### src/rtl/pc_stack_unit.sv
// Program counter with optional return-address stack for CALL/RET.
// Define PC_CALL_STACK_EN to build the stack in; otherwise CALL acts as JMP, RET as INC.
module pc_stack_unit #(
    parameter int AW    = 10,
    parameter int DEPTH = 8
) (
    input  logic                       clk,
    input  logic                       reset,
    input  logic                       en,
    input  logic [2:0]                 op,
    input  logic [AW-1:0]              target,
    input  logic [AW-1:0]              offset,
    input  logic                       err_clr,
    output logic [AW-1:0]              pc_out,
    output logic [$clog2(DEPTH):0]     sp_count,
    output logic                       empty,
    output logic                       full,
    output logic                       ovf_err,
    output logic                       unf_err
);

    localparam int SW = $clog2(DEPTH) + 1;
    localparam int IW = $clog2(DEPTH);

    typedef enum logic [2:0] {
        OP_HOLD = 3'b000,
        OP_INC  = 3'b001,
        OP_JMP  = 3'b010,
        OP_BR   = 3'b011,
        OP_CALL = 3'b100,
        OP_RET  = 3'b101
    } op_t;

    logic [AW-1:0] pc_inc;
    logic [AW-1:0] pc_next;
    logic [AW-1:0] stack_top;

    assign pc_inc = pc_out + AW'(1);
    assign empty  = (sp_count == '0);
    assign full   = (sp_count == SW'(DEPTH));

    // Two's-complement offset: plain modular addition gives the signed result.
    always_comb begin
        pc_next = pc_out;
        case (op_t'(op))
            OP_INC:  pc_next = pc_inc;
            OP_JMP:  pc_next = target;
            OP_BR:   pc_next = pc_out + offset;
            OP_CALL: pc_next = target;
`ifdef PC_CALL_STACK_EN
            OP_RET:  pc_next = empty ? pc_inc : stack_top;
`else
            OP_RET:  pc_next = pc_inc;
`endif
            default: pc_next = pc_out;
        endcase
    end

    always_ff @(posedge clk) begin
        if (reset) begin
            pc_out <= '0;
        end else if (en) begin
            pc_out <= pc_next;
        end
    end

`ifdef PC_CALL_STACK_EN
    logic [AW-1:0] stack_mem [DEPTH];
    logic [SW-1:0] sp_dec;
    logic          push;
    logic          pop;
    logic          ovf_set;
    logic          unf_set;

    assign sp_dec    = sp_count - SW'(1);
    assign stack_top = stack_mem[sp_dec[IW-1:0]];
    assign push      = en && (op == OP_CALL) && !full;
    assign pop       = en && (op == OP_RET) && !empty;
    assign ovf_set   = en && (op == OP_CALL) && full;
    assign unf_set   = en && (op == OP_RET) && empty;

    // Storage is not reset; entries at or above sp_count are never read.
    always_ff @(posedge clk) begin
        if (push) begin
            stack_mem[sp_count[IW-1:0]] <= pc_inc;
        end
    end

    always_ff @(posedge clk) begin
        if (reset) begin
            sp_count <= '0;
        end else if (push) begin
            sp_count <= sp_count + SW'(1);
        end else if (pop) begin
            sp_count <= sp_dec;
        end
    end

    // A new error in the same cycle as err_clr wins.
    always_ff @(posedge clk) begin
        if (reset) begin
            ovf_err <= 1'b0;
            unf_err <= 1'b0;
        end else begin
            if (ovf_set) begin
                ovf_err <= 1'b1;
            end else if (err_clr) begin
                ovf_err <= 1'b0;
            end
            if (unf_set) begin
                unf_err <= 1'b1;
            end else if (err_clr) begin
                unf_err <= 1'b0;
            end
        end
    end
`else
    logic unused_inputs;

    assign stack_top     = '0;
    assign sp_count      = '0;
    assign ovf_err       = 1'b0;
    assign unf_err       = 1'b0;
    assign unused_inputs = &{1'b0, err_clr, stack_top};
`endif

endmodule

### config.mk
export PLATFORM = asap7
export DESIGN_NAME = pc_stack_unit
export DESIGN_NICKNAME = d
export VERILOG_FILES = /design/src/rtl/pc_stack_unit.sv
export SDC_FILE = /design/constraint.sdc
export NUM_CORES = 1
export LEC_CHECK = 0
export BUFFER_PORTS_ARGS = -buffer_cell BUFx2_ASAP7_75t_R
export CORE_ASPECT_RATIO = 1.75
export CORE_MARGIN = 2.5
export CORE_UTILIZATION = 45
export CORNER = TC
export DETAILED_ROUTE_END_ITERATION = 10
export HOLD_SLACK_MARGIN = 6.0
export PLACE_DENSITY = 0.72
export SYNTH_ARGS = -nofsm -noshare
export SYNTH_HDL_FRONTEND = slang
export SYNTH_SLANG_ARGS = --single-unit
### constraint.sdc
# times in ps, capacitances in fF
create_clock -name clk -period 890 [get_ports clk]
set_input_delay 178 -clock clk [delete_from_list [all_inputs] [get_ports clk]]
set_output_delay 178 -clock clk [all_outputs]
set_load 3 [all_outputs]
==> results of run 1 <==
-- layer usage --
layer,part of all wire (%),vias to the layer above,track usage [%]
M4,11,25,1.77
M3,51,105,9.26
M2,30,840,6.87
M7,0,-,0
M1,-,637,-
M5,7.7,0,2.53
M6,0,0,0
-- power breakdown --
| part | switching, W | total [W] | internal, W |
|---|---|---|---|
| logic | 0.0000110 | 0.0000214 | 0.0000104 |
| clock network | 0.00000487 | 0.0000104 | 0.00000549 |
| registers | 0.00000132 | 0.0000161 | 0.0000148 |
-- how the worst min path moves through the flow --
| stage | from | end | slack [ps] |
|---|---|---|---|
| CTS | pc_out[4] | pc_out[4] | 68 |
| global placement | pc_out[4] | pc_out[4] | 66 |
| global route | pc_out[4] | pc_out[4] | 70 |
| floorplan | pc_out[4] | pc_out[4] | 62 |
| detailed placement | pc_out[4] | pc_out[4] | 66 |
| finish | pc_out[4] | pc_out[4] | 67 |
-- Yosys cell counts --
library cell          count  share of area [%]
FAx1_ASAP7_75t_R          1                1.1
NOR2x1_ASAP7_75t_R        2               0.93
XNOR2x2_ASAP7_75t_R      12                 10
AOI211x1_ASAP7_75t_R      3                2.8
AO21x1_ASAP7_75t_R       11                5.1
BUFx3_ASAP7_75t_R         1               0.47
OR4x2_ASAP7_75t_R         1               0.62
AOI21x1_ASAP7_75t_R       2                1.2
OR3x1_ASAP7_75t_R        10                4.7
OA21x2_ASAP7_75t_R        5                2.7
AOI22x1_ASAP7_75t_R       1               0.78
NAND2x1_ASAP7_75t_R      10                4.7
BUFx6f_ASAP7_75t_R        1               0.78
AO22x2_ASAP7_75t_R        1               0.78
AND3x1_ASAP7_75t_R        7                3.3
XNOR2x1_ASAP7_75t_R       1               0.93
OAI22x1_ASAP7_75t_R       1               0.78
INVx2_ASAP7_75t_R         4                1.2
OR4x1_ASAP7_75t_R         2                1.1
INVx1_ASAP7_75t_R        18                4.2
OAI21x1_ASAP7_75t_R       5                3.1
AND3x2_ASAP7_75t_R        1               0.54
BUFx2_ASAP7_75t_R        13                5.0
AO211x2_ASAP7_75t_R       1                1.2
DFFHQNx1_ASAP7_75t_R     10                 16
OA22x2_ASAP7_75t_R        1               0.78
OR2x2_ASAP7_75t_R         3                1.4
OA211x2_ASAP7_75t_R      13                8.1
AND5x1_ASAP7_75t_R        1               0.62
TIEHIx1_ASAP7_75t_R       1               0.23
AO22x1_ASAP7_75t_R        1               0.70
TIELOx1_ASAP7_75t_R       1               0.23
AND2x2_ASAP7_75t_R       13                6.0
AO32x1_ASAP7_75t_R        4                2.5
NAND3x1_ASAP7_75t_R       1               0.85
AND4x1_ASAP7_75t_R        1               0.54
AO221x1_ASAP7_75t_R       2                1.6
MAJx2_ASAP7_75t_R         4                2.8
-- metrics by stage --
step                total power (W)  instance area, um2
finish                    0.0000478                22.5
detailed placement        0.0000379                22.2
global placement          0.0000375                22.2
floorplan                 0.0000338                19.1
global route              0.0000494                22.5
CTS                       0.0000480                22.5
-- layout make-up --
type	count	area (um2)
clock buffers	4	0.335
inverters	22	1.02
flip-flops and latches	10	2.92
repair buffers	35	2.55
tie cells	8	0.350
fillers	265	16.4
well taps	60	1.75
multi-input cells	121	13.6
-- critical path, stage by stage --
cell,delay (ps)
BUFx2_ASAP7_75t_R,23
INVx1_ASAP7_75t_R,18
AND3x2_ASAP7_75t_R,68
AO21x1_ASAP7_75t_R,39
FAx1_ASAP7_75t_R,36
OR2x2_ASAP7_75t_R,35
OA211x2_ASAP7_75t_R,39
AO22x1_ASAP7_75t_R,33
OA211x2_ASAP7_75t_R,35
OR2x2_ASAP7_75t_R,27
OA211x2_ASAP7_75t_R,36
AOI21x1_ASAP7_75t_R,14
OA21x2_ASAP7_75t_R,24
AND3x1_ASAP7_75t_R,24
-- kinds of logic after synthesis --
family,Yosys count,synth area share (%)
simple gates,52,25.2
compound gates,51,32.1
buf+inv,37,11.7
xor+xnor,13,11.2
flops,10,15.5
fa+ha+maj,5,3.88
other cells,2,0.465
==> flow_metrics.py, run 1 <==
metrics = {
    "outcome": {
        "status": "complete, no violations",
    },
    "clocking": {
        "numClockSinks": 10,
        "tritoncts": "done",
        "cts_htree_levels": 1,
        "buffer_levels_on_the_longest_clock_path": 2,
        "cts-buffers-inserted": 3,
        "clk_slew_on_worst_s_h_paths_ps": 22,
        "cts.repair.resized": 0,
        "post_cts_hold_buffer_count": 0,
        "postCtsSetupRepairBufs": 0,
        "ctsRootBufferMaster": "BUFx2_ASAP7_75t_R",
        "clk_latency_ps": 40,
    },
    "pwr": {
        "worst_supply_voltage_drop_on_vdd_mv": 0.845,
        "power-per-cell-area_nw_per_um2": 2120,
        "leakagePower_nw": 19.2,
    },
    "sta": {
        "timing.max_slew.rel_slack_pct": 61.6,
        "slew_viol_final": 0,
        "finalCriticalPeriod_ps": 601,
        "totalNegativeSetupSlack_ps": 0,
        "achievable-frequency_ghz": 1.66,
        "setup_viol": 0,
        "timing_worst_slew_pin_value_ps": 123,
        "fin_crit_sh_pct": 67.6,
        "finalHoldWorstSlack_ps": 66.8,
        "worst_slack_ps": 289,
        "final_hold_vio_count": 0,
        "unrepaired_setup_endpoints_after_global_routing": "false",
        "timing.clock.skew_ps": 2.85,
    },
    "cells_and_area": {
        "layout_commonest_cell": "BUFx2_ASAP7_75t_R",
        "drive_gt1_share_pct": 49.0,
        "regMostFlops": "pc_out",
        "area_growth_syn_to_layout_pct": 19.8,
        "final_cell_mix": "BUFx2_ASAP7_75t_R, INVx1_ASAP7_75t_R, AND2x2_ASAP7_75t_R, OA211x2_ASAP7_75t_R, XNOR2x2_ASAP7_75t_R",
        "final-instance-count-excl-fill": 260,
        "largest_register_ffs": 10,
        "antenna_cells_inserted": 0,
        "finish.net_count": 229,
        "finish.utilization_pct": 57.9,
        "largestRegisters": "pc_out (10)",
    },
    "floorplan": {
        "core_area_um2": 38.9,
        "die_width_um": 9.89,
        "placement_rows": 30,
        "die_area_um2": 134,
        "io_pins": 45,
        "die_y_um": 13.6,
        "initial_core_util_pct": 48.3,
    },
    "detailed_routing": {
        "m3RoutedLength_um": 241,
        "detailed_routing_iterations_pass_1": 2,
        "drt-vias-per-instance": 6.18,
        "antenna_left": 0,
        "wl_m4_um": 50,
        "drt_first_iter_violations": 36,
        "remaining_drc_errors": 0,
        "drt-m2-wl_um": 141,
        "wirelength_um": 469,
        "vias": 1607,
        "wl_per_cell_um": 1.80,
    },
    "placement": {
        "placed_cells": 256,
        "gp_routability_congestion": 0.500,
        "port_buffers": 35,
        "post-place-ws_ps": 240,
        "hpwlAfterDp_um": 401,
    },
    "global_route": {
        "first_pass_grt_wire_length_um": 738,
        "first_global_vias": 1591,
        "grt_start_max_net_pins": 26,
        "aggregate_global_route_resource_usage_pct": 4.22,
        "overflow": 0,
    },
    "logic_synthesis": {
        "syn-cell-area_um2": 18.8,
        "number_of_warnings_reported_in_the_yosys_synthesis_log": 1,
        "synth-seq-cells": 10,
        "netlist_instances": 170,
        "yosysSeqAreaShare_pct": 15.5,
        "postSynthAreaPerCell_um2": 0.111,
        "number_of_library_cell_types_mapped_by_synthesis": 38,
    },
    "critical_path": {
        "critical_path.startpoint_type": "primary input",
        "timing_worst_setup_path_type": "primary input to register",
        "reg2reg_depth": 11,
        "worst-endpoint-arrival_ps": 630,
        "worst-r2r-setup-slack_ps": 482,
        "rr_endpoint": "pc_out[8]",
        "cp-end-kind": "register",
        "worstPathRequired_ps": 918,
        "regToRegStartpoint": "pc_out[0]",
        "critPathMaxFanout": 25,
        "timing.critical_path.to": "pc_out[8]",
        "cp-startpoint": "op[2]",
    },
    "min_path": {
        "min_path_type": "register to register",
        "hold-path-cell-count": 1,
    },
    "flow_run": {
        "cap_violations": 0,
    },
}
No activity file was read; power rests on OpenSTA's default activity.
==> run 2, diff against run 1 <==
--- a/config.mk
+++ b/config.mk
@@ -12,7 +12,7 @@
 export CORNER = TC
 export DETAILED_ROUTE_END_ITERATION = 10
 export HOLD_SLACK_MARGIN = 6.0
-export PLACE_DENSITY = 0.72
+export PLACE_DENSITY = 0.75
 export SYNTH_ARGS = -nofsm -noshare
 export SYNTH_HDL_FRONTEND = slang
 export SYNTH_SLANG_ARGS = --single-unit
==> constraint.sdc (replaced) <==
# times in ps, capacitances in fF
create_clock -name clk -period 550 [get_ports clk]
set_input_delay 110 -clock clk [delete_from_list [all_inputs] [get_ports clk]]
set_output_delay 110 -clock clk [all_outputs]
set_load 3 [all_outputs]
==> run 2 against run 1 <==
Net effect:
- final cell count grew 0.38%
- via count shrank 2.4%
- global-route usage shrank 0.14 points
- clock skew shrank 0.54 ps
- critical endpoint unchanged
==> flow_metrics.py, run 2 (synthesis results as in run 1) <==
metrics = {
    "outcome": {
        "status": "complete, no violations",
    },
    "pwr": {
        "sequentialPowerShare_pct": 33.5,
        "logic_pwr_share_pct": 44.7,
        "p_sw_share_pct": 36.1,
        "leakagePower_nw": 19.4,
        "power-per-cell-area_nw_per_um2": 3440,
        "clockPowerShare_pct": 21.8,
        "worst_supply_voltage_drop_on_vdd_mv": 1.63,
        "report.power.total_w": 0.0000777,
        "power.net_switching_w": 0.0000280,
        "power.internal_w": 0.0000496,
    },
    "detailed_routing": {
        "drt-vias-per-instance": 6.01,
        "wl_per_cell_um": 1.77,
        "vias": 1568,
        "wl_m4_um": 47,
        "m3RoutedLength_um": 242,
        "remaining_drc_errors": 0,
        "detailed_routing_iterations_pass_1": 2,
        "drt_first_iter_violations": 42,
        "drt-m2-wl_um": 130,
        "wirelength_um": 463,
        "antenna_left": 0,
    },
    "critical_path": {
        "rr_endpoint": "pc_out[8]",
        "regToRegStartpoint": "pc_out[0]",
        "worstPathRequired_ps": 578,
        "worst-r2r-setup-slack_ps": 145,
        "reg2reg_depth": 11,
        "critPathMaxFanout": 6,
        "cp-end-kind": "register",
        "cp-startpoint": "op[2]",
        "worst-endpoint-arrival_ps": 506,
        "timing_worst_setup_path_type": "primary input to register",
        "critical_path.startpoint_type": "primary input",
        "timing.critical_path.to": "pc_out[8]",
    },
    "floorplan": {
        "initial_core_util_pct": 48.3,
        "core_area_um2": 38.9,
        "die_area_um2": 134,
        "die_y_um": 13.6,
        "placement_rows": 30,
        "io_pins": 45,
        "die_width_um": 9.89,
    },
    "global_route": {
        "m2_track_demand_over_resource_pct": 6.20,
        "aggregate_global_route_resource_usage_pct": 4.08,
        "grt_util_m4_pct": 1.89,
        "grt.m3_usage_pct": 9.11,
        "grt-busiest-layer": "M3",
        "first_pass_grt_wire_length_um": 709,
        "first_global_vias": 1564,
        "overflow": 0,
        "grt_start_max_net_pins": 25,
    },
    "sta": {
        "totalNegativeSetupSlack_ps": 0,
        "timing.max_slew.rel_slack_pct": 62.1,
        "finalCriticalPeriod_ps": 478,
        "timing.clock.skew_ps": 2.31,
        "worst_slack_ps": 72.3,
        "slew_viol_final": 0,
        "final_hold_vio_count": 0,
        "achievable-frequency_ghz": 2.09,
        "unrepaired_setup_endpoints_after_global_routing": "false",
        "setup_viol": 0,
        "fin_crit_sh_pct": 86.9,
        "timing_worst_slew_pin_value_ps": 121,
    },
    "cells_and_area": {
        "finish.net_count": 230,
        "final_cell_mix": "BUFx2_ASAP7_75t_R, INVx1_ASAP7_75t_R, AND2x2_ASAP7_75t_R, OA211x2_ASAP7_75t_R, XNOR2x2_ASAP7_75t_R",
        "largestRegisters": "pc_out (10)",
        "antenna_cells_inserted": 0,
        "area_growth_syn_to_layout_pct": 20.2,
        "fillCellCount": 258,
        "layout.cell_area.non_filler_um2": 22.6,
        "layout_commonest_cell": "BUFx2_ASAP7_75t_R",
        "largest_register_ffs": 10,
        "drive_gt1_share_pct": 49.3,
        "regMostFlops": "pc_out",
    },
    "clocking": {
        "post_cts_hold_buffer_count": 0,
        "clk_slew_on_worst_s_h_paths_ps": 21,
        "ctsRootBufferMaster": "BUFx2_ASAP7_75t_R",
        "cts.repair.resized": 0,
        "cts_htree_levels": 1,
        "numClockSinks": 10,
        "clk_latency_ps": 40,
        "buffer_levels_on_the_longest_clock_path": 2,
        "tritoncts": "done",
        "cts-buffers-inserted": 3,
        "postCtsSetupRepairBufs": 0,
    },
    "placement": {
        "hpwlAfterDp_um": 396,
        "post-place-ws_ps": 26.6,
        "gp_routability_congestion": 0.497,
        "detailed_place.area_um2": 22.3,
        "port_buffers": 35,
    },
    "min_path": {
        "min_path_type": "register to register",
    },
    "flow_run": {
        "cap_violations": 0,
    },
}
-- run 2: critical path: stages --
cell	delay, ps
BUFx2_ASAP7_75t_R	23
INVx1_ASAP7_75t_R	17
AND3x2_ASAP7_75t_R	31
AO21x1_ASAP7_75t_R	26
FAx1_ASAP7_75t_R	33
OR2x2_ASAP7_75t_R	34
OA211x2_ASAP7_75t_R	38
AO22x1_ASAP7_75t_R	33
OA211x2_ASAP7_75t_R	35
OR2x2_ASAP7_75t_R	26
OA211x2_ASAP7_75t_R	36
AOI21x1_ASAP7_75t_R	14
OA21x2_ASAP7_75t_R	24
AND3x1_ASAP7_75t_R	24
-- run 2: per-stage QoR --
stage	cells	utilization, %	hold WS [ps]
after detailed placement	257	57.2	65.4
after global routing	261	58.1	70.1
after CTS	261	58.1	66.1
after floorplan	176	-	62.4
after global placement	257	57.2	65.7
final	261	58.1	66.0
-- run 2: layout make-up --
type	instances	area (um2)	share of cell area (%)
tap	60	1.75	7.74
clock buffer	4	0.335	1.48
sequential	10	2.92	12.9
inverter	22	1.02	4.51
timing repair buffer	36	2.64	11.7
tie	8	0.350	1.55
multi-input combinational	121	13.6	60.2
-- run 2: routing by layer --
metal	part of all wire, %	vias to the layer above
M2	28	814
M7	0	-
M1	-	640
M5	9.1	0
M6	0	0
M3	52	85
M4	10	29
-- run 2: worst min-delay path by stage --
stage | start | end | slack [ps] | depth (start not counted)
final | pc_out[4] | pc_out[4] | 66 | 1
after global routing | pc_out[4] | pc_out[4] | 70 | 1
after CTS | pc_out[4] | pc_out[4] | 66 | 1
after detailed placement | pc_out[4] | pc_out[4] | 65 | 1
after global placement | pc_out[4] | pc_out[4] | 66 | 1
after floorplan | pc_out[4] | pc_out[4] | 62 | 1
-- run 2: power by group through the flow --
stage	sequential, W	combinational [W]	clock, W
final	0.0000260	0.0000348	0.0000169
after global routing	0.0000262	0.0000364	0.0000177
after CTS	0.0000260	0.0000348	0.0000170
after detailed placement	0.0000268	0.0000348	0
after global placement	0.0000268	0.0000341	0
after floorplan	0.0000266	0.0000281	0
==> run 3, diff against run 2 <==
--- a/config.mk
+++ b/config.mk
@@ -13,6 +13,7 @@
 export DETAILED_ROUTE_END_ITERATION = 10
 export HOLD_SLACK_MARGIN = 6.0
 export PLACE_DENSITY = 0.75
+export REMOVE_ABC_BUFFERS = 1
 export SYNTH_ARGS = -nofsm -noshare
 export SYNTH_HDL_FRONTEND = slang
 export SYNTH_SLANG_ARGS = --single-unit
==> run 3 against run 2 <==
Net effect:
- largest cell class unchanged
- register-to-register slack about the same
- critical path depth unchanged
- first-iteration DRC count increased by 29%
- critical path type unchanged
- routed wire length increased by 3.7%
- critical endpoint unchanged
==> flow_metrics.py, run 3 (synthesis results as in run 1) <==
metrics = {
    "outcome": {
        "status": "complete, no violations",
    },
    "critical_path": {
        "worst-r2r-setup-slack_ps": 143,
        "cp-end-kind": "register",
        "timing_worst_setup_path_type": "primary input to register",
        "reg2reg_depth": 11,
        "rr_endpoint": "pc_out[8]",
        "critPathMaxFanout": 6,
        "critical_path.startpoint_type": "primary input",
        "worstPathRequired_ps": 578,
        "regToRegStartpoint": "pc_out[0]",
        "worst-endpoint-arrival_ps": 509,
    },
    "clocking": {
        "clk_slew_on_worst_s_h_paths_ps": 22,
        "cts_htree_levels": 1,
        "tritoncts": "done",
        "postCtsSetupRepairBufs": 0,
        "cts.repair.resized": 0,
        "numClockSinks": 10,
        "cts-buffers-inserted": 3,
        "ctsRootBufferMaster": "BUFx2_ASAP7_75t_R",
        "buffer_levels_on_the_longest_clock_path": 2,
        "clk_latency_ps": 40,
        "post_cts_hold_buffer_count": 0,
    },
    "detailed_routing": {
        "drt_first_iter_violations": 54,
        "remaining_drc_errors": 0,
        "detailed_routing_iterations_pass_1": 3,
        "wl_per_cell_um": 1.84,
        "antenna_left": 0,
        "drt-vias-per-instance": 6.20,
        "wirelength_um": 480,
        "vias": 1617,
    },
    "sta": {
        "worst_slack_ps": 69.1,
        "final_hold_vio_count": 0,
        "timing.max_slew.rel_slack_pct": 61.3,
        "unrepaired_setup_endpoints_after_global_routing": "false",
        "slew_viol_final": 0,
        "timing_worst_slew_pin_value_ps": 124,
        "finalCriticalPeriod_ps": 481,
        "totalNegativeSetupSlack_ps": 0,
        "fin_crit_sh_pct": 87.4,
        "achievable-frequency_ghz": 2.08,
        "setup_viol": 0,
        "timing.clock.skew_ps": 2.58,
    },
    "cells_and_area": {
        "final_cell_mix": "BUFx2_ASAP7_75t_R, INVx1_ASAP7_75t_R, AND2x2_ASAP7_75t_R, OA211x2_ASAP7_75t_R, XNOR2x2_ASAP7_75t_R",
        "area_growth_syn_to_layout_pct": 20.2,
        "register_area_um2": 2.92,
        "layout_commonest_cell": "BUFx2_ASAP7_75t_R",
        "finish.net_count": 230,
        "regMostFlops": "pc_out",
        "finish.utilization_pct": 58.1,
        "largestRegisters": "pc_out (10)",
        "fillCellCount": 263,
        "multi_input_area_um2": 13.6,
        "drive_gt1_share_pct": 49.3,
        "largest_register_ffs": 10,
        "antenna_cells_inserted": 0,
    },
    "floorplan": {
        "die_y_um": 13.6,
        "core_area_um2": 38.9,
        "io_pins": 45,
        "die_width_um": 9.89,
        "die_area_um2": 134,
        "placement_rows": 30,
        "initial_core_util_pct": 48.3,
    },
    "min_path": {
        "hold_start": "pc_out[4]",
        "hold-path-cell-count": 1,
        "worst_hold_path.endpoint": "pc_out[4]",
        "min_path_type": "register to register",
    },
    "flow_run": {
        "cap_violations": 0,
    },
    "pwr": {
        "leakagePower_nw": 19.4,
        "worst_supply_voltage_drop_on_vdd_mv": 1.70,
        "report.power.total_w": 0.0000780,
        "power-per-cell-area_nw_per_um2": 3450,
    },
    "global_route": {
        "first_pass_grt_wire_length_um": 746,
        "grt_start_max_net_pins": 25,
        "overflow": 0,
        "aggregate_global_route_resource_usage_pct": 4.30,
        "first_global_vias": 1606,
    },
    "placement": {
        "port_buffers": 35,
        "post-place-ws_ps": 19.6,
        "gp_routability_congestion": 0.493,
        "hpwlAfterDp_um": 411,
    },
}
run 3: worst max path at each step:
stage / slack (ps) / cells after the start / endpoint / start
final: 69 / 14 / pc_out[8] / op[2]
after CTS: 70 / 14 / pc_out[8] / op[2]
after detailed placement: 20 / 14 / pc_out[8] / op[2]
after global placement: 28 / 14 / pc_out[8] / op[2]
after floorplan: 30 / 13 / pc_out[8] / op[2]
after global routing: 59 / 14 / pc_out[8] / op[2]
run 3: power by group:
group          internal [W]  switching, W  leakage [nW]
Sequential        0.0000239    0.00000214          2.24
Clock            0.00000889    0.00000819         0.341
Combinational     0.0000169     0.0000180          16.8
Total             0.0000496     0.0000283          19.4
run 3: final cells by class:
class,instances,share of cell area [%]
Multi-Input combinational cell,121,60.2
Sequential cell,10,12.9
Timing Repair Buffer,36,11.7
Tap cell,60,7.74
Inverter,22,4.51
Tie cell,8,1.55
Clock buffer,4,1.48
run 3: routing by layer:
layer,wire length [um],GRT usage (%)
M7,0,0
M6,0,0
M5,39,2.68
M4,54,2.25
M3,243,9.35
M2,143,6.65
run 3: worst max-delay path, stage by stage:
cell and delay [ps]:
BUFx2_ASAP7_75t_R 23, INVx1_ASAP7_75t_R 18, AND3x2_ASAP7_75t_R 32, AO21x1_ASAP7_75t_R 27
FAx1_ASAP7_75t_R 35, OR2x2_ASAP7_75t_R 35, OA211x2_ASAP7_75t_R 37, AO22x1_ASAP7_75t_R 32
OA211x2_ASAP7_75t_R 34, OR2x2_ASAP7_75t_R 26, OA211x2_ASAP7_75t_R 35, AOI21x1_ASAP7_75t_R 14
OA21x2_ASAP7_75t_R 24, AND3x1_ASAP7_75t_R 24
run 3: per-stage QoR:
stage                     hold WS [ps]  instance area, um2  std cells
after floorplan                   62.4                17.9        161
after global placement            65.9                22.3        257
after detailed placement          65.6                22.3        257
after CTS                         66.8                22.6        261
after global routing              70.2                22.6        261
final                             66.2                22.6        261
